This design was run with a modified .lib file in place of the original IHP SG13G2 PDK's. Gate delays, capacitances and power were changed (see the excerpt below), so these are not the results of the original IHP SG13G2. The PDK's .lef, .gds and wire RC files are unchanged.

<file path="src/rtl/axi_lite_pkg.sv">
// Shared AXI-Lite definitions: response codes and the FSM state encodings
// that lite slaves in this codebase have in common.
package axi_lite_pkg;

  localparam logic [1:0] RESP_OKAY   = 2'b00;
  localparam logic [1:0] RESP_EXOKAY = 2'b01;
  localparam logic [1:0] RESP_SLVERR = 2'b10;
  localparam logic [1:0] RESP_DECERR = 2'b11;

  typedef enum logic {
    W_COLLECT = 1'b0,
    W_RESP    = 1'b1
  } wr_state_t;

  typedef enum logic {
    R_IDLE = 1'b0,
    R_DATA = 1'b1
  } rd_state_t;

endpackage

</file>
<file path="src/rtl/axi_lite_inf.sv">
// AXI-Lite bundle carrying the aw/w/b/ar/r channels, with master and slave
// views.
interface axi_lite_inf #(
  parameter int ASIZE = 32,
  parameter int DSIZE = 32
);

  logic [ASIZE-1:0]   awaddr;
  logic               awvalid;
  logic               awready;
  logic [DSIZE-1:0]   wdata;
  logic [DSIZE/8-1:0] wstrb;
  logic               wvalid;
  logic               wready;
  logic [1:0]         bresp;
  logic               bvalid;
  logic               bready;
  logic [ASIZE-1:0]   araddr;
  logic               arvalid;
  logic               arready;
  logic [DSIZE-1:0]   rdata;
  logic [1:0]         rresp;
  logic               rvalid;
  logic               rready;

  modport slave (
    input  awaddr, awvalid, wdata, wstrb, wvalid, bready, araddr, arvalid, rready,
    output awready, wready, bresp, bvalid, arready, rdata, rresp, rvalid
  );

  modport master (
    output awaddr, awvalid, wdata, wstrb, wvalid, bready, araddr, arvalid, rready,
    input  awready, wready, bresp, bvalid, arready, rdata, rresp, rvalid
  );

endinterface

</file>
<file path="src/rtl/axi_lite_sat_counter.sv">
// Event counter that sticks at all-ones instead of wrapping.
module axi_lite_sat_counter #(
  parameter int CNT_W = 16
) (
  input  logic             clock,
  input  logic             rst,
  input  logic             en,
  output logic [CNT_W-1:0] count
);

  always_ff @(posedge clock or posedge rst) begin
    if (rst) begin
      count <= '0;
    end else if (en && (count != {CNT_W{1'b1}})) begin
      count <= count + 1'b1;
    end
  end

endmodule

</file>
<file path="src/rtl/axi_lite_slave_default_resp.sv">
// Default AXI-Lite slave: absorbs every transaction with a fixed response and
// fixed read data, and records counts plus the last accepted address.
module axi_lite_slave_default_resp
  import axi_lite_pkg::*;
#(
  parameter logic [1:0]  RESP          = RESP_DECERR,
  parameter logic [31:0] RDATA_PATTERN = 32'hDEAD_BEEF,
  parameter int          CNT_W         = 16,
  parameter int          ASIZE         = 32,
  parameter int          DSIZE         = 32
) (
  input  logic             clock,
  input  logic             rst,
  axi_lite_inf.slave       lite,
  output logic [CNT_W-1:0] wr_count,
  output logic [CNT_W-1:0] rd_count,
  output logic [ASIZE-1:0] last_addr,
  output logic             last_is_wr
);

  // Pattern widened with zeros first so narrow and wide buses both just slice.
  localparam logic [DSIZE+31:0] RDATA_EXT = {{DSIZE{1'b0}}, RDATA_PATTERN};
  localparam logic [DSIZE-1:0]  RDATA_FIT = RDATA_EXT[DSIZE-1:0];

  wr_state_t wr_state;
  rd_state_t rd_state;
  logic      aw_got, w_got;
  logic      awready_r, wready_r, bvalid_r;
  logic      arready_r, rvalid_r;
  logic      aw_hs, w_hs, ar_hs, b_hs, r_hs;
  logic      aw_done, w_done;
  logic      unused_wr_payload;

  assign aw_hs   = lite.awvalid & awready_r;
  assign w_hs    = lite.wvalid & wready_r;
  assign ar_hs   = lite.arvalid & arready_r;
  assign b_hs    = bvalid_r & lite.bready;
  assign r_hs    = rvalid_r & lite.rready;
  assign aw_done = aw_got | aw_hs;
  assign w_done  = w_got | w_hs;

  assign lite.awready = awready_r;
  assign lite.wready  = wready_r;
  assign lite.bvalid  = bvalid_r;
  assign lite.bresp   = RESP;
  assign lite.arready = arready_r;
  assign lite.rvalid  = rvalid_r;
  assign lite.rresp   = RESP;
  assign lite.rdata   = RDATA_FIT;

  assign unused_wr_payload = ^{lite.wdata, lite.wstrb};

  // Write path: collect AW and W in any order, then one B beat.
  always_ff @(posedge clock or posedge rst) begin
    if (rst) begin
      wr_state  <= W_COLLECT;
      aw_got    <= 1'b0;
      w_got     <= 1'b0;
      awready_r <= 1'b1;
      wready_r  <= 1'b1;
      bvalid_r  <= 1'b0;
    end else begin
      case (wr_state)
        W_COLLECT: begin
          if (aw_hs) aw_got <= 1'b1;
          if (w_hs)  w_got  <= 1'b1;
          if (aw_done && w_done) begin
            wr_state  <= W_RESP;
            bvalid_r  <= 1'b1;
            awready_r <= 1'b0;
            wready_r  <= 1'b0;
          end else begin
            awready_r <= ~aw_done;
            wready_r  <= ~w_done;
          end
        end
        W_RESP: begin
          if (b_hs) begin
            wr_state  <= W_COLLECT;
            bvalid_r  <= 1'b0;
            aw_got    <= 1'b0;
            w_got     <= 1'b0;
            awready_r <= 1'b1;
            wready_r  <= 1'b1;
          end
        end
        default: wr_state <= W_COLLECT;
      endcase
    end
  end

  // Read path: one AR accepted, then R held until taken.
  always_ff @(posedge clock or posedge rst) begin
    if (rst) begin
      rd_state  <= R_IDLE;
      arready_r <= 1'b1;
      rvalid_r  <= 1'b0;
    end else begin
      case (rd_state)
        R_IDLE: begin
          if (ar_hs) begin
            rd_state  <= R_DATA;
            arready_r <= 1'b0;
            rvalid_r  <= 1'b1;
          end
        end
        R_DATA: begin
          if (r_hs) begin
            rd_state  <= R_IDLE;
            arready_r <= 1'b1;
            rvalid_r  <= 1'b0;
          end
        end
        default: rd_state <= R_IDLE;
      endcase
    end
  end

  // AW wins over AR for the status capture when both are accepted together.
  always_ff @(posedge clock or posedge rst) begin
    if (rst) begin
      last_addr  <= '0;
      last_is_wr <= 1'b0;
    end else if (aw_hs) begin
      last_addr  <= lite.awaddr;
      last_is_wr <= 1'b1;
    end else if (ar_hs) begin
      last_addr  <= lite.araddr;
      last_is_wr <= 1'b0;
    end
  end

  axi_lite_sat_counter #(.CNT_W(CNT_W)) u_wr_cnt (
    .clock (clock),
    .rst   (rst),
    .en    (b_hs),
    .count (wr_count)
  );

  axi_lite_sat_counter #(.CNT_W(CNT_W)) u_rd_cnt (
    .clock (clock),
    .rst   (rst),
    .en    (r_hs),
    .count (rd_count)
  );

endmodule

</file>
<file path="src/flat_wrapper.sv">
// flat-port wrapper written by rule: the top's interface ports become plain ports
module axi_lite_slave_default_resp_flat import axi_lite_pkg::*;
#(
  parameter logic [1:0]  RESP          = RESP_DECERR,
  parameter logic [31:0] RDATA_PATTERN = 32'hDEAD_BEEF,
  parameter int          CNT_W         = 16,
  parameter int          ASIZE         = 32,
  parameter int          DSIZE         = 32
)
  (clock, rst, wr_count, rd_count, last_addr, last_is_wr, lite_awaddr, lite_awvalid, lite_wdata, lite_wstrb, lite_wvalid, lite_bready, lite_araddr, lite_arvalid, lite_rready, lite_awready, lite_wready, lite_bresp, lite_bvalid, lite_arready, lite_rdata, lite_rresp, lite_rvalid);
  axi_lite_inf #(.ASIZE(ASIZE), .DSIZE(DSIZE)) lite_i ();
  input  logic clock;
  input  logic rst;
  output logic [CNT_W-1:0] wr_count;
  output logic [CNT_W-1:0] rd_count;
  output logic [ASIZE-1:0] last_addr;
  output logic last_is_wr;
  input wire logic [$bits(lite_i.awaddr)-1:0] lite_awaddr;
  input wire logic [$bits(lite_i.awvalid)-1:0] lite_awvalid;
  input wire logic [$bits(lite_i.wdata)-1:0] lite_wdata;
  input wire logic [$bits(lite_i.wstrb)-1:0] lite_wstrb;
  input wire logic [$bits(lite_i.wvalid)-1:0] lite_wvalid;
  input wire logic [$bits(lite_i.bready)-1:0] lite_bready;
  input wire logic [$bits(lite_i.araddr)-1:0] lite_araddr;
  input wire logic [$bits(lite_i.arvalid)-1:0] lite_arvalid;
  input wire logic [$bits(lite_i.rready)-1:0] lite_rready;
  output wire logic [$bits(lite_i.awready)-1:0] lite_awready;
  output wire logic [$bits(lite_i.wready)-1:0] lite_wready;
  output wire logic [$bits(lite_i.bresp)-1:0] lite_bresp;
  output wire logic [$bits(lite_i.bvalid)-1:0] lite_bvalid;
  output wire logic [$bits(lite_i.arready)-1:0] lite_arready;
  output wire logic [$bits(lite_i.rdata)-1:0] lite_rdata;
  output wire logic [$bits(lite_i.rresp)-1:0] lite_rresp;
  output wire logic [$bits(lite_i.rvalid)-1:0] lite_rvalid;
  assign lite_i.awaddr = lite_awaddr;
  assign lite_i.awvalid = lite_awvalid;
  assign lite_i.wdata = lite_wdata;
  assign lite_i.wstrb = lite_wstrb;
  assign lite_i.wvalid = lite_wvalid;
  assign lite_i.bready = lite_bready;
  assign lite_i.araddr = lite_araddr;
  assign lite_i.arvalid = lite_arvalid;
  assign lite_i.rready = lite_rready;
  assign lite_awready = lite_i.awready;
  assign lite_wready = lite_i.wready;
  assign lite_bresp = lite_i.bresp;
  assign lite_bvalid = lite_i.bvalid;
  assign lite_arready = lite_i.arready;
  assign lite_rdata = lite_i.rdata;
  assign lite_rresp = lite_i.rresp;
  assign lite_rvalid = lite_i.rvalid;
  axi_lite_slave_default_resp #(.RESP(RESP), .RDATA_PATTERN(RDATA_PATTERN), .CNT_W(CNT_W), .ASIZE(ASIZE), .DSIZE(DSIZE)) u_core (.clock(clock), .rst(rst), .lite(lite_i), .wr_count(wr_count), .rd_count(rd_count), .last_addr(last_addr), .last_is_wr(last_is_wr));
endmodule
</file>
<file path="config.mk">
export PLATFORM = ihp-sg13g2
export DESIGN_NAME = axi_lite_slave_default_resp_flat
export DESIGN_NICKNAME = d
export VERILOG_FILES = /design/src/rtl/axi_lite_pkg.sv /design/src/rtl/axi_lite_inf.sv /design/src/rtl/axi_lite_sat_counter.sv /design/src/rtl/axi_lite_slave_default_resp.sv /design/src/flat_wrapper.sv
export SDC_FILE = /design/constraint.sdc
export NUM_CORES = 1
export LEC_CHECK = 0
export ABC_AREA = 1
export BUFFER_PORTS_ARGS = -buffer_cell sg13g2_buf_2
export CORE_MARGIN = 20
export CORE_UTILIZATION = 43
export CTS_BUF_LIST = sg13g2_buf_8 sg13g2_buf_16
export CTS_CLUSTER_DIAMETER = 60
export CTS_CLUSTER_SIZE = 4
export DETAILED_ROUTE_END_ITERATION = 10
export LIB_FILES = /design/modified/sg13g2_stdcell_typ_1p20V_25C.lib
export PLACE_DENSITY = 0.88
export SYNTH_ARGS = -nofsm -noshare
export SYNTH_HDL_FRONTEND = slang
export SYNTH_SLANG_ARGS = --single-unit
export TNS_END_PERCENT = 50
</file>
<file path="constraint.sdc">
create_clock -name clock -period 2.2 [get_ports clock]
set_clock_uncertainty 0.2 [all_clocks]
set_input_delay 0.22 -clock clock [delete_from_list [all_inputs] [get_ports clock]]
set_output_delay 0.22 -clock clock [all_outputs]
set_load 0.03 [all_outputs]
</file>
<file path="ihp-sg13g2_excerpts/config.mk">
# Some lines of ihp-sg13g2/config.mk
# A value set with ?= is a default, which the design's own settings replace.
export DONT_USE_CELLS += \
sg13g2_lgcp_1 \
sg13g2_sighold \
sg13g2_slgcp_1 \
sg13g2_dfrbp_2
export MIN_ROUTING_LAYER    ?= Metal2
export MAX_ROUTING_LAYER    ?= Metal5
</file>
<file path="ihp-sg13g2_excerpts/tech.lef">
# Some lines of ihp-sg13g2/lef/sg13g2_tech.lef
LAYER Metal2
  TYPE ROUTING ;
  DIRECTION VERTICAL ;
  PITCH 0.48 ;
  WIDTH 0.20 ;
END Metal2
LAYER Metal3
  TYPE ROUTING ;
  DIRECTION HORIZONTAL ;
  PITCH 0.42 ;
  WIDTH 0.20 ;
END Metal3
LAYER Metal4
  TYPE ROUTING ;
  DIRECTION VERTICAL ;
  PITCH 0.48 ;
  WIDTH 0.20 ;
END Metal4
LAYER Metal5
  TYPE ROUTING ;
  DIRECTION HORIZONTAL ;
  PITCH 0.42 ;
  WIDTH 0.20 ;
END Metal5
# Some lines of ihp-sg13g2/lef/sg13g2_stdcell.lef
SITE CoreSite
  CLASS CORE ;
  SIZE 0.48 BY 3.78 ;
END CoreSite
</file>
<file path="ihp-sg13g2_excerpts/setRC.tcl">
# Some lines of ihp-sg13g2/setRC.tcl
# kohm/um and pF/um, for estimates until the routed wires are extracted.
set_layer_rc -layer Metal2 -resistance 2.53519E-03 -capacitance 1.69121E-04
set_layer_rc -layer Metal3 -resistance 1.54329E-03 -capacitance 1.82832E-04
set_layer_rc -layer Metal4 -resistance 6.31424E-04 -capacitance 1.66454E-04
set_layer_rc -layer Metal5 -resistance 6.84051E-04 -capacitance 8.57431E-05
set_wire_rc -signal -resistance 2.07259E-03 -capacitance 1.73072E-04
set_wire_rc -clock -resistance 2.48603E-03 -capacitance 1.44812E-04
</file>
<file path="ihp-sg13g2_excerpts/modified/cells.lib">
/* modified .lib (not the original values) */
/* Excerpt of the modified library that the flow read. Cells: for some kinds of gate, the type with
   the most total area after synthesis (run 1). Some cells of the worst setup path after layout (run
   1) are included. Some of that path's arcs have their delay table, with only the index points near
   the path's slews and loads. Further tables are examples, with their first few index points only.
   Everything else is left out. */
/* /design/modified/sg13g2_stdcell_typ_1p20V_25C.lib (modified) */
library (sg13g2_stdcell_typ_1p20V_25C) {
  delay_model : table_lookup;
  capacitive_load_unit (1,pf);
  leakage_power_unit : "1pW";
  time_unit : "1ns";
  voltage_unit : "1V";
  input_threshold_pct_fall : 50;
  input_threshold_pct_rise : 50;
  nom_voltage : 1.2;
  output_threshold_pct_fall : 50;
  output_threshold_pct_rise : 50;
  slew_lower_threshold_pct_fall : 20;
  slew_lower_threshold_pct_rise : 20;
  slew_upper_threshold_pct_fall : 80;
  slew_upper_threshold_pct_rise : 80;
  power_lut_template (POWER_7x7ds1) {
    variable_1 : input_transition_time;
    variable_2 : total_output_net_capacitance;
  }
  lu_table_template (TIMING_DELAY_7x7ds1) {
    variable_1 : input_net_transition;
    variable_2 : total_output_net_capacitance;
  }
  power_lut_template (passive_POWER_7x1ds1) {
    variable_1 : input_transition_time;
  }
  cell (sg13g2_a21o_1) {
    area : 12.7008;
    cell_leakage_power : 400.489;
    pin (X) {
      direction : "output";
      function : "((A1*A2)+B1)";
      timing () {
        related_pin : "A1";
        timing_sense : positive_unate;
        timing_type : combinational;
        cell_rise (TIMING_DELAY_7x7ds1) {
          index_1 ("0.0186, 0.0966");
          index_2 ("0.001, 0.0234");
          values ( \
            "0.0856148, 0.160548", \
            "0.123642, 0.198707" \
          );
        }
      }
    }
    pin (A1) {
      direction : "input";
      capacitance : 0.00301651;
    }
    pin (A2) {
      direction : "input";
      capacitance : 0.00311615;
    }
    pin (B1) {
      direction : "input";
      capacitance : 0.00292111;
    }
  }
  cell (sg13g2_buf_1) {
    area : 7.2576;
    cell_leakage_power : 244.904;
    pin (X) {
      direction : "output";
      function : "A";
    }
    pin (A) {
      direction : "input";
      capacitance : 0.00176544;
    }
  }
  cell (sg13g2_buf_2) {
    area : 9.072;
    pin (X) {
      direction : "output";
      function : "A";
      timing () {
        related_pin : "A";
        timing_sense : positive_unate;
        timing_type : combinational;
        cell_rise (TIMING_DELAY_7x7ds1) {
          index_1 ("0.0186, 0.0966");
          index_2 ("0.001, 0.0468");
          values ( \
            "0.0599931, 0.135036", \
            "0.100054, 0.176254" \
          );
        }
      }
    }
    pin (A) {
      direction : "input";
      capacitance : 0.00204302;
    }
  }
  cell (sg13g2_dfrbpq_1) {
    area : 48.9888;
    cell_leakage_power : 1393.71;
    pin (Q) {
      direction : "output";
      function : "IQ";
      timing () {
        related_pin : "CLK";
        timing_sense : non_unate;
        timing_type : rising_edge;
        cell_rise (TIMING_DELAY_7x7ds1) {
          index_1 ("0.0186, 0.0966, 0.174");
          index_2 ("0.001, 0.0234");
          values ( \
            "0.143807, 0.203832", \
            "0.178372, 0.238926", \
            "0.201988, 0.26243" \
          );
        }
      }
    }
    pin (CLK) {
      direction : "input";
      capacitance : 0.00279738;
      internal_power () {
        rise_power (passive_POWER_7x1ds1) {
          index_1 ("0.0186, 0.0966");
          values ( \
            "0.0135876, 0.0131124" \
          );
        }
      }
    }
    pin (D) {
      direction : "input";
      capacitance : 0.00143382;
    }
    pin (RESET_B) {
      direction : "input";
      capacitance : 0.00513753;
    }
    ff (IQ,IQN) {
      clear : "RESET_B'";
      clocked_on : "CLK";
      next_state : "D";
    }
  }
  cell (sg13g2_inv_1) {
    area : 5.4432;
    cell_leakage_power : 144.277;
    pin (Y) {
      direction : "output";
      function : "!(A)";
      timing () {
        related_pin : "A";
        timing_sense : negative_unate;
        timing_type : combinational;
        cell_rise (TIMING_DELAY_7x7ds1) {
          index_1 ("0.0186, 0.0966, 0.174");
          index_2 ("0.001, 0.0234");
          values ( \
            "0.0240607, 0.0993294", \
            "0.0466051, 0.149033", \
            "0.0578674, 0.188405" \
          );
        }
      }
    }
    pin (A) {
      direction : "input";
      capacitance : 0.00260938;
    }
  }
  cell (sg13g2_nand2_1) {
    area : 7.2576;
    cell_leakage_power : 109.682;
    pin (Y) {
      direction : "output";
      function : "!(A*B)";
      internal_power () {
        related_pin : "B";
        rise_power (POWER_7x7ds1) {
          index_1 ("0.0186, 0.0966");
          index_2 ("0.001, 0.0234");
          values ( \
            "0.00187979, 0.00202197", \
            "0.00173278, 0.00189078" \
          );
        }
      }
    }
    pin (A) {
      direction : "input";
      capacitance : 0.00227988;
    }
    pin (B) {
      direction : "input";
      capacitance : 0.00235271;
    }
  }
  cell (sg13g2_nand4_1) {
    area : 10.8864;
    pin (Y) {
      direction : "output";
      function : "!(A*B*C*D)";
      timing () {
        related_pin : "D";
        timing_sense : negative_unate;
        timing_type : combinational;
        cell_fall (TIMING_DELAY_7x7ds1) {
          index_1 ("0.0186, 0.0966, 0.174, 0.3294");
          index_2 ("0.001, 0.0234");
          values ( \
            "0.0829563, 0.26089", \
            "0.108794, 0.289985", \
            "0.1265, 0.313436", \
            "0.15249, 0.354015" \
          );
        }
      }
    }
    pin (A) {
      direction : "input";
      capacitance : 0.00226811;
    }
    pin (B) {
      direction : "input";
      capacitance : 0.00237817;
    }
    pin (C) {
      direction : "input";
      capacitance : 0.00239297;
    }
    pin (D) {
      direction : "input";
      capacitance : 0.00236948;
    }
  }
  cell (sg13g2_nor2_1) {
    area : 7.2576;
    cell_leakage_power : 164.189;
    pin (Y) {
      direction : "output";
      function : "!(A+B)";
    }
    pin (A) {
      direction : "input";
      capacitance : 0.00243254;
    }
    pin (B) {
      direction : "input";
      capacitance : 0.00233525;
    }
  }
  cell (sg13g2_nor2b_2) {
    area : 12.7008;
    pin (Y) {
      direction : "output";
      function : "!(A+!B_N)";
      timing () {
        related_pin : "A";
        timing_sense : negative_unate;
        timing_type : combinational;
        cell_rise (TIMING_DELAY_7x7ds1) {
          index_1 ("0.0966, 0.174");
          index_2 ("0.001, 0.0468");
          values ( \
            "0.0790102, 0.311454", \
            "0.0950229, 0.363166" \
          );
        }
      }
    }
    pin (A) {
      direction : "input";
      capacitance : 0.00453732;
    }
    pin (B_N) {
      direction : "input";
      capacitance : 0.00214438;
    }
  }
  cell (sg13g2_o21ai_1) {
    area : 9.072;
    cell_leakage_power : 162.099;
    pin (Y) {
      direction : "output";
      function : "!((A1+A2)*B1)";
      timing () {
        related_pin : "A1";
        timing_sense : negative_unate;
        timing_type : combinational;
        cell_rise (TIMING_DELAY_7x7ds1) {
          index_1 ("0.0186, 0.0966");
          index_2 ("0.001, 0.0234");
          values ( \
            "0.0675099, 0.225863", \
            "0.0963018, 0.258592" \
          );
        }
      }
      internal_power () {
        related_pin : "B1";
        rise_power (POWER_7x7ds1) {
          index_1 ("0.0186, 0.0966");
          index_2 ("0.001, 0.0234, 0.039");
          values ( \
            "0.00136365, 0.00177718, 0.00177104", \
            "0.00124016, 0.00158713, 0.0016185" \
          );
        }
      }
    }
    pin (A1) {
      direction : "input";
      capacitance : 0.00293325;
    }
    pin (A2) {
      direction : "input";
      capacitance : 0.00290632;
    }
    pin (B1) {
      direction : "input";
      capacitance : 0.00279238;
    }
  }
  cell (sg13g2_tiehi) {
    area : 7.2576;
    cell_leakage_power : 99.293;
    pin (L_HI) {
      direction : "output";
      function : "1";
    }
  }
  cell (sg13g2_xnor2_1) {
    area : 14.5152;
    cell_leakage_power : 539.505;
    pin (Y) {
      direction : "output";
      function : "!(A^B)";
      timing () {
        related_pin : "A";
        timing_sense : non_unate;
        timing_type : combinational;
        cell_rise (TIMING_DELAY_7x7ds1) {
          index_1 ("0.0186, 0.0966");
          index_2 ("0.001, 0.0234, 0.039");
          values ( \
            "0.0772425, 0.264709, 0.392413", \
            "0.116352, 0.310388, 0.438608" \
          );
        }
      }
    }
    pin (A) {
      direction : "input";
      capacitance : 0.00444121;
    }
    pin (B) {
      direction : "input";
      capacitance : 0.00401976;
    }
  }
}
</file>
Results with the modified .lib:
Word-level counts from Yosys, hierarchy flattened --
Cells that the tools add are included.
Word-level totals: input bits 107, output and inout bits 106, bits in registers 74, word-level logic and storage cells 69
Operators by class: bitwise operators 11, add/sub/neg operators 2, multiplexer cells 27, reductions and logical operators 8, equality and inequality tests 8
Operators by type and width (count):
- two-way mux 32 bit | 2
- adder 16 x 1 -> 16 bit, second input constant | 2
- != test 16 bit, second input constant | 2
- case mux 1 bit (2 select lines) | 9
- two-way mux 1 bit | 16
- != test 2 x 1 -> 1 bit, second input constant | 4
- AND reduction 2 bit | 4
- bitwise AND 1 bit | 5
- != test 2 bit, second input constant | 2
- inverter 1 bit | 4
- logical AND 1 bit | 3
- bitwise OR 1 bit | 2
- nonzero test 2 bit | 1

Logic depth before layout (Yosys ltp) --
Gate-level depths: netlist (run 1).
word-level depth 5, mapped depth 14, mapped depth without buffers 13

By module --
From an unflattened synthesis (run 1), not the netlist that was laid out.
Second synthesis, totals: cell total of the unflattened synthesis 545, area, all modules 7575.1 sq um
By module, submodules not included:
- axi_lite_slave_default_resp | cells an instance 329, area each 4287.4 sq um, times used 1, seq. area each 2057.5 sq um
- axi_lite_sat_counter | cells an instance 108, area each 1643.8 sq um, times used 2, seq. area each 783.8 sq um

Least setup slack after synthesis (run 1) --
No wires, ideal clock.
path kind flip-flop to flip-flop, start register u_core.u_rd_cnt.count[0], end register u_core.u_rd_cnt.count[10], setup time 0.109 ns, arrival 1.482 ns, period minus slack after synthesis 1.791 ns, setup slack 0.409 ns, cell stages (with the launch flop) 15, path buffers 2, data required time 1.891 ns, cell sequence dfrbpq_1 > nand3_1 > inv_1 > nand4_1 > inv_1 > nand4_1 > inv_1 > nand4_1 > nor2b_2 > nand4_1 > buf_4 > nand2_2 > buf_8 > nand2_1 > nand2_1
On the way: word-level cells in the longest chain between the ends 2, elaborated cells on any way between the ends 3, those cells by class add/sub: 1; eq/ne: 1; reduce/logical: 1
Ends and longest elaborated chain:
- start, declared | line axi_lite_sat_counter.sv:8 | output logic [CNT_W-1:0] count
- start signal, assigned | line axi_lite_sat_counter.sv:15 | count <= count + 1'b1;
- branches (longest 2 deep; another with adder 16 x 1 -> 16 bit)
Parallel ways; which one is timed is not known. A chain may end at the register's enable or synchronous reset.

Final worst setup path (run 1) --
start register u_core.u_rd_cnt.count[1], end register u_core.u_rd_cnt.count[5]
Same word-level chain as after synthesis.

Use of the excerpt's cells after synthesis (run 1) --
Cells by type:
- dfrbpq_1 | count 74, area of all instances 3625.2 sq um
- o21ai_1 | count 75, area of all instances 680.4 sq um
- nand2_1 | count 90, area of all instances 653.2 sq um
- buf_1 | count 55, area of all instances 399.2 sq um
- nor2_1 | count 42, area of all instances 304.8 sq um
- inv_1 | count 36, area of all instances 196.0 sq um
- xnor2_1 | count 11, area of all instances 159.7 sq um
- nand4_1 | count 10, area of all instances 108.9 sq um
- a21o_1 | count 3, area of all instances 38.1 sq um
- nor2b_2 | count 2, area of all instances 25.4 sq um
- tiehi | count 1, area of all instances 7.3 sq um
- types not in the excerpt (10) | count 84, area of all instances 856.4 sq um
- total | count 483, area of all instances 7054.4 sq um

Slew, load and delay along the final worst setup path (run 1) --
Loads are pin plus wire capacitance. Wire resistance can move a delay away from a plain table lookup.
Start of the path: path kind flip-flop to flip-flop, launch clock arrival 0.2772 ns
Arcs:
- dfrbpq_1 | arc CLK to Q, transitions rise to rise, input wire delay 0.0000 ns, input slew 0.0275 ns, fanout 5, load 0.0228 pF, arc delay 0.2061 ns, arrival at the output 0.4833 ns
- nand3_1 | arc B to Y, transitions rise to fall, input wire delay 0.0004 ns, input slew 0.0913 ns, fanout 3, load 0.0131 pF, arc delay 0.1548 ns, arrival at the output 0.6385 ns
- inv_1 | arc A to Y, transitions fall to rise, input wire delay 0.0002 ns, input slew 0.1322 ns, fanout 1, load 0.0036 pF, arc delay 0.0654 ns, arrival at the output 0.7041 ns
- nand4_1 | arc A to Y, transitions rise to fall, input wire delay 0.0000 ns, input slew 0.0508 ns, fanout 3, load 0.0111 pF, arc delay 0.1499 ns, arrival at the output 0.8540 ns
- inv_1 | arc A to Y, transitions fall to rise, input wire delay 0.0002 ns, input slew 0.1542 ns, fanout 1, load 0.0060 pF, arc delay 0.0826 ns, arrival at the output 0.9368 ns
- nand4_1 | arc A to Y, transitions rise to fall, input wire delay 0.0001 ns, input slew 0.0643 ns, fanout 3, load 0.0124 pF, arc delay 0.1659 ns, arrival at the output 1.1028 ns
- inv_1 | arc A to Y, transitions fall to rise, input wire delay 0.0002 ns, input slew 0.1683 ns, fanout 1, load 0.0029 pF, arc delay 0.0681 ns, arrival at the output 1.1710 ns
- nand4_1 | arc A to Y, transitions rise to fall, input wire delay 0.0000 ns, input slew 0.0543 ns, fanout 3, load 0.0126 pF, arc delay 0.1631 ns, arrival at the output 1.3342 ns
- nor2b_2 | arc A to Y, transitions fall to rise, input wire delay 0.0001 ns, input slew 0.1700 ns, fanout 3, load 0.0124 pF, arc delay 0.1604 ns, arrival at the output 1.4947 ns
- nand4_1 | arc D to Y, transitions rise to fall, input wire delay 0.0001 ns, input slew 0.1359 ns, fanout 2, load 0.0090 pF, arc delay 0.1838 ns, arrival at the output 1.6786 ns
- buf_1 | arc A to X, transitions fall to fall, input wire delay 0.0001 ns, input slew 0.1343 ns, fanout 1, load 0.0059 pF, arc delay 0.1151 ns, arrival at the output 1.7938 ns
- nand2_2 | arc A to Y, transitions fall to rise, input wire delay 0.0001 ns, input slew 0.0334 ns, fanout 6, load 0.0215 pF, arc delay 0.0555 ns, arrival at the output 1.8494 ns
- buf_2 | arc A to X, transitions rise to rise, input wire delay 0.0002 ns, input slew 0.0608 ns, fanout 7, load 0.0295 pF, arc delay 0.1284 ns, arrival at the output 1.9780 ns
- nand2_1 | arc A to Y, transitions rise to fall, input wire delay 0.0003 ns, input slew 0.0750 ns, fanout 1, load 0.0077 pF, arc delay 0.0789 ns, arrival at the output 2.0572 ns
- nand2_1 | arc A to Y, transitions fall to rise, input wire delay 0.0001 ns, input slew 0.0625 ns, fanout 1, load 0.0019 pF, arc delay 0.0375 ns, arrival at the output 2.0948 ns
End of the path: arrival 2.0948 ns, data required time 2.1752 ns, setup slack 0.0804 ns

Results with the modified .lib:
==> results.py, run 1 <==
metrics = {
    "yosys": {
        "synthCells": 483,
        "synthMuxAreaShare": 0,
        "synth-simple-area-share": 0.2415,
        "synth_comb_area_leader": "simple AND/OR/NAND/NOR gates",
        "synth_top_cell_area_share": 0.5139,
        "synth_compound_area_frac": 0.1031,
        "ys_ff_latch": 74,
        "yosys-top-cells-area": "dfrbpq_1 (51%), o21ai_1 (9.6%), nand2_1 (9.3%)",
        "synthXorXnorAreaFrac": 0.03909,
        "synth_area_leader_cell": "dfrbpq_1",
        "synth_seq_area_share": 0.5139,
        "synthesis.area_sq_um": 7054,
        "yosys_warnings": 1,
        "synth_cell_type_count": 21,
        "synth_area_per_cell_sq_um": 14.61,
    },
    "timing": {
        "drv_fanout": 1,
        "maxSlewViolCount": 0,
        "max-slew-margin-rel": 0.8978,
        "layout_setup_ws_ps": 80.41,
        "max_freq_mhz": 471.8,
        "period_share": 0.9635,
        "hold_viol": 0,
        "setup_viol_count_final": 0,
        "tightest_slew_ps": 256.2,
        "holdWs_ps": 19.94,
        "fin_crit_ps": 2120,
    },
    "final_layout": {
        "nFillCells": 760,
        "diodes": 0,
        "drive_gt1_frac": 0.2258,
        "final_cells": 744,
        "synthToLayoutAreaGrowth_pct": 46.55,
        "nets": 847,
        "stdcell_area_sq_um": 10340,
    },
    "clock_tree": {
        "cts_buffer_depth": 2,
        "cts_tree": "built",
        "cts_made_buffers": 17,
        "cts_max_level": 4,
        "cts_root_buf": "buf_8",
        "cts.clk_slew.worst_paths_ps": 30,
        "clk_latency_ps": 280,
        "cts_sinks": 74,
    },
    "critical_path": {
        "crit_path_max_fanout": 7,
        "r2r_end": "u_core.u_rd_cnt.count[5]$_DFFE_PP0P_",
        "worstPathRequired_ps": 2180,
        "cp-start-kind": "register",
        "critPathKind": "reg -> reg",
        "cp.arrival_ps": 2090,
        "worstReg2RegStart": "u_core.u_rd_cnt.count[1]$_DFFE_PP0P_",
        "startpoint": "u_core.u_rd_cnt.count[1]$_DFFE_PP0P_",
        "critPathCaptureType": "register",
        "r2r_cells": 14,
        "reg2reg_slack_ps": 80,
    },
    "hold_path": {
        "hp-start": "lite_araddr[27]",
        "hold_path_depth": 3,
        "worst_hold_path.endpoint": "u_core.last_addr[27]$_DFFE_PP0P_",
        "hold_class": "in -> reg",
    },
    "detailed_routing": {
        "num_vias": 4236,
        "wl_metal2_um": 10490,
        "dr.pass1.iters": 4,
        "routed_wl_um": 20170,
        "metal3_length_um": 8610,
        "drc": 0,
        "dr_wl_metal4_um": 1070,
        "first_iter_violations": 272,
        "antenna_left": 0,
        "drt-wirelength-per-cell_um": 27.11,
        "vias_per_cell": 5.694,
    },
    "die": {
        "initial_core_util": 0.4429,
        "num_tap_cells": 0,
        "die_area_sq_um": 28250,
        "pin_count": 213,
        "die_x_um": 168.1,
        "die_h_um": 168.1,
        "num_rows": 33,
        "core_sq_um": 15930,
    },
    "outcome": {
        "violations": "max-fanout violations",
        "status": "finished with violations",
    },
    "placed_design": {
        "routabilityCongestion": 0.6298,
        "port_buffers": 140,
        "place_area_sq_um": 8432,
        "place_inst": 646,
        "post-place-ws_ps": 71.40,
        "post-dp-hpwl_um": 14330,
    },
    "power_and_ir_drop": {
        "p_leak_nw": 830.6,
        "ir_worst_vdd_uv": 9691,
        "p_per_area_nw_per_um2": 541.0,
    },
    "global_route": {
        "grt_usage": 0.09624,
        "grt_pass1_vias": 4132,
        "grt_pass1_wl_um": 30170,
        "antenna_found_initial": 0,
        "grt_max_degree": 17,
        "overflow": 0,
    },
    "flow_run": {
        "maxCapViolCount": 0,
    },
}
## critical path, cell delays in order, from the launching register on
cell,delay (ps)
dfrbpq_1,210
nand3_1,150
inv_1,70
nand4_1,150
inv_1,80
nand4_1,170
inv_1,70
nand4_1,160
nor2b_2,160
nand4_1,180
buf_1,120
nand2_2,60
buf_2,130
nand2_1,80
nand2_1,40
## metal layers
layer   track usage  up-vias  share of wire
Metal1            -     2084              -
Metal4     0.005173        0          0.053
Metal2       0.2494     1955           0.52
Metal5            0        -              0
Metal3       0.1438      197           0.43
## how the worst max path moves through the flow
stage | cells past startpoint | endpoint
6_report | 14 | u_core.u_rd_cnt.count[5]$_DFFE_PP0P_
5_1_grt | 14 | u_core.u_rd_cnt.count[5]$_DFFE_PP0P_
4_1_cts | 14 | u_core.u_rd_cnt.count[3]$_DFFE_PP0P_
3_5_place_dp | 14 | u_core.u_rd_cnt.count[3]$_DFFE_PP0P_
3_3_place_gp | 14 | u_core.u_rd_cnt.count[3]$_DFFE_PP0P_
2_1_floorplan | 1 | u_core.aw_got$_DFFE_PP0P_
## flip-flops by register name, summed over array words and instances (netlist names)
name	count
u_core.aw_got	1
u_core.last_addr	32
u_core.last_is_wr	1
u_core.lite.arready	1
u_core.lite.awready	1
u_core.lite.bvalid	1
u_core.lite.rvalid	1
u_core.lite.wready	1
u_core.rd_state	1
u_core.u_rd_cnt.count	16
u_core.u_wr_cnt.count	16
u_core.w_got	1
u_core.wr_state	1
## power breakdown
| group | switching, mW | total [mW] | internal (mW) |
|---|---|---|---|
| clock network | 0.421 | 1.48 | 1.06 |
| logic | 0.746 | 1.29 | 0.541 |
| registers | 0.116 | 2.83 | 2.71 |
| total | 1.28 | 5.59 | 4.31 |
## cells in the mapped netlist
master / number
inv_1: 36
a21o_1: 3
nand2b_1: 2
nand4_1: 10
nor2b_2: 2
xnor2_1: 11
tielo: 1
buf_4: 4
o21ai_1: 75
nand3_1: 62
nor2b_1: 1
tiehi: 1
dfrbpq_1: 74
buf_8: 2
buf_1: 55
a21oi_1: 1
xor2_1: 8
inv_2: 1
nor2_1: 42
nand2_1: 90
nand2_2: 2
## kinds of logic (layout without fill, tap and decap cells)
group,count (synthesis),after routing
AOI/OAI and AO/OA,79,79
xor gates and xnor gates,19,19
buffers and inverters,98,325
DFF,74,74
other,2,36
and+or+nand+nor,211,211
## area by class of cell
class,instances,area [sq um],area share
flip-flops and latches,74,3627,0.3508
clock inverters,6,32.66,0.003159
tie cells,36,261.3,0.02527
inverters,37,203.2,0.01966
repair buffers,265,2758,0.2668
clock buffers,17,749.3,0.07248
multi-input cells,309,2707,0.2618
## placed cells by master, fill, tap and decap left out, types with 3 or more instances in the layout
cell type	netlist	layout
nand4_1	10	10
buf_2	0	145
xnor2_1	11	11
buf_16	0	16
nand3_1	62	62
dfrbpq_1	74	73
o21ai_1	75	75
a21o_1	3	3
inv_1	36	42
dlygate4sd3_1	0	63
nand2_1	90	90
tiehi	1	28
xor2_1	8	8
tielo	1	8
buf_1	55	57
nor2_1	42	42
## per-stage QoR
step             util  setup TNS, ps  power [mW]
6_report       0.6491              0       5.593
5_1_grt        0.6491         -595.0       5.790
4_1_cts        0.6431              0       5.577
3_5_place_dp   0.5294              0       3.855
3_3_place_gp   0.5294              0       3.817
2_1_floorplan       -              0       3.450
## repair_timing
action                                  CTS  global route
resized for setup                         0             5
setup buffers                             0            12
hold buffers                             63             0
endpoints found under the hold margin    33             0
endpoints found under the setup margin    0            25
No activity file was read; power rests on OpenSTA's default activity.
==> run 2: changes to the inputs <==
--- a/config.mk
+++ b/config.mk
@@ -8,13 +8,13 @@
 export ABC_AREA = 1
 export BUFFER_PORTS_ARGS = -buffer_cell sg13g2_buf_2
 export CORE_MARGIN = 20
-export CORE_UTILIZATION = 43
+export CORE_UTILIZATION = 52
 export CTS_BUF_LIST = sg13g2_buf_8 sg13g2_buf_16
 export CTS_CLUSTER_DIAMETER = 60
 export CTS_CLUSTER_SIZE = 4
 export DETAILED_ROUTE_END_ITERATION = 10
 export LIB_FILES = /design/modified/sg13g2_stdcell_typ_1p20V_25C.lib
-export PLACE_DENSITY = 0.88
+export PLACE_DENSITY = 0.95
 export SYNTH_ARGS = -nofsm -noshare
 export SYNTH_HDL_FRONTEND = slang
 export SYNTH_SLANG_ARGS = --single-unit
==> constraint.sdc (replaced) <==
create_clock -name clock -period 2.7 [get_ports clock]
set_clock_uncertainty 0.2 [all_clocks]
set_input_delay 0.27 -clock clock [delete_from_list [all_inputs] [get_ports clock]]
set_output_delay 0.27 -clock clock [all_outputs]
set_load 0.03 [all_outputs]
Results with the modified .lib:
==> run 2 against run 1 <==
Effect of this change:
- the flow still finishes with violations (max-fanout violations)
- core utilization rose by 4.9 points
- worst hold slack got worse by 11 ps
- via count is 11% lower
- die area shrank 13%
- worst setup slack better by 370 ps
- global-route usage shrank 0.072 points
- design area down 11%
- routed wire length decreased by 15%
- total power is 23% lower
- critical endpoint is now u_core.u_rd_cnt.count[4]$_DFFE_PP0P_
==> results.py, run 2 (synthesis results as in run 1) <==
metrics = {
    "placed_design": {
        "routabilityCongestion": 0.6367,
        "port_buffers": 140,
        "post-dp-hpwl_um": 13780,
        "place_inst": 643,
    },
    "detailed_routing": {
        "highest_layer": "Metal4",
        "dr.pass1.iters": 4,
        "antenna_left": 0,
        "first_iter_violations": 267,
        "wl_metal2_um": 8794,
        "vias_per_cell": 5.674,
        "dr_wl_metal4_um": 723,
        "num_vias": 3779,
        "drc": 0,
        "metal3_length_um": 7622,
        "routed_wl_um": 17140,
        "drt-wirelength-per-cell_um": 25.74,
    },
    "final_layout": {
        "final_cell_mix": "buf_2 (140), nand2_1 (90), o21ai_1 (75)",
        "nets": 769,
        "seq_area_sq_um": 3625,
        "drive_gt1_frac": 0.2432,
        "diodes": 0,
        "synthToLayoutAreaGrowth_pct": 30.27,
        "nFillCells": 579,
        "final_common_cell": "buf_2",
        "regMostFlops": "u_core.last_addr",
        "fin_util": 0.6977,
        "largest_register_ffs": 32,
        "multi_input_area_sq_um": 2707,
        "top_regs": "u_core.last_addr: 32 flops, u_core.u_rd_cnt.count: 16 flops, u_core.u_wr_cnt.count: 16 flops",
        "final_cells": 666,
    },
    "die": {
        "die_x_um": 156.5,
        "num_tap_cells": 0,
        "num_rows": 30,
        "core_sq_um": 13170,
        "initial_core_util": 0.5355,
        "pin_count": 213,
        "die_area_sq_um": 24480,
        "die_h_um": 156.5,
    },
    "timing": {
        "max_freq_mhz": 445.3,
        "max-slew-margin-rel": 0.9036,
        "setup_viol_count_final": 0,
        "period_share": 0.8318,
        "tightest_slew_ps": 241.7,
        "fin_setup_tns_ps": 0,
        "maxSlewViolCount": 0,
        "drv_fanout": 1,
        "fin_crit_ps": 2246,
        "hold_viol": 0,
        "rsz0062_at_grt": "false",
        "holdWs_ps": 8.551,
    },
    "clock_tree": {
        "cts_resized": 0,
        "cts_made_buffers": 17,
        "cts_max_level": 4,
        "cts_tree": "built",
        "postCtsSetupRepairBufs": 0,
        "cts_buffer_depth": 2,
        "cts_sinks": 74,
        "hold_buffers": 0,
        "cts.clk_slew.worst_paths_ps": 30,
        "cts_root_buf": "buf_8",
        "clk_latency_ps": 280,
    },
    "global_route": {
        "grt_max_degree": 17,
        "overflow": 0,
        "grt_pass1_vias": 3782,
        "grt_usage": 0.09552,
        "antenna_found_initial": 0,
        "grt_pass1_wl_um": 25870,
    },
    "critical_path": {
        "worstPathRequired_ps": 2670,
        "path_cells": "nand3_1 > inv_1 > nand4_1 > inv_1 > nand4_1 > inv_1 > nand4_1 > nor2b_2 > nand4_1 > buf_1 > buf_1 > nand3_1 > nand2_1",
        "critPathKind": "reg -> reg",
        "max_stage_delay_ps": 230,
        "cp.arrival_ps": 2210,
        "crit_path_max_fanout": 8,
        "cp-start-kind": "register",
        "critPathCaptureType": "register",
        "crit_slowest_cell": "nand4_1",
        "cpMostUsedCell": "nand4_1",
    },
    "outcome": {
        "status": "finished with violations",
        "violations": "max-fanout violations",
    },
    "power_and_ir_drop": {
        "p_per_area_nw_per_um2": 469.1,
        "ir_worst_vdd_uv": 7317,
        "total_power_mw": 4.311,
        "p_leak_nw": 614.0,
    },
    "hold_path": {
        "hold_class": "in -> reg",
    },
    "flow_run": {
        "maxCapViolCount": 0,
    },
}
run 2: report_power, final:
part / switching (mW) / internal [mW]
combinational: 0.556 / 0.259
clock: 0.336 / 0.862
sequential: 0.0891 / 2.21
run 2: final timing paths:
check	cells after the start	from	to	slack (ps)
max	13	u_core.u_rd_cnt.count[1]$_DFFE_PP0P_	u_core.u_rd_cnt.count[4]$_DFFE_PP0P_	450
min	4	lite_bready	u_core.lite.bvalid$_DFFE_PP0P_	9
max reg2reg	13	u_core.u_rd_cnt.count[1]$_DFFE_PP0P_	u_core.u_rd_cnt.count[4]$_DFFE_PP0P_	450
min reg2reg	2	u_core.last_addr[18]$_DFFE_PP0P_	u_core.last_addr[18]$_DFFE_PP0P_	70
max in group asynchronous	5	rst	u_core.last_addr[12]$_DFFE_PP0P_	1520
min in group asynchronous	2	rst	u_core.u_rd_cnt.count[0]$_DFFE_PP0P_	150
run 2: metal layers:
metal / global-route usage / up-vias
Metal3: 0.1461 / 123
Metal5: 0 / -
Metal2: 0.2443 / 1735
Metal4: 0.003989 / 0
Metal1: - / 1921
run 2: critical path, delay by kind of cell, from the launching register on:
family	cells	cell delay, ps
simple gates	8	1160
flops	1	210
buf+inv	5	560
run 2: cell type report:
| cell class | count | share of cell area |
|---|---|---|
| inverters | 37 | 0.02211 |
| multi-input cells | 309 | 0.2946 |
| clock buffers | 17 | 0.08154 |
| clock inverters | 6 | 0.003554 |
| flip-flops and latches | 74 | 0.3945 |
| tie cells | 36 | 0.02843 |
| repair buffers | 187 | 0.1753 |
run 2: metrics by stage:
stage / setup WS, ps / instance area, sq um
after floorplan: 546.4 / 7301
after global placement: 670.8 / 8408
after detailed placement: 497.0 / 8408
after CTS: 461.0 / 9190
after global routing: 204.9 / 9190
final: 454.2 / 9190
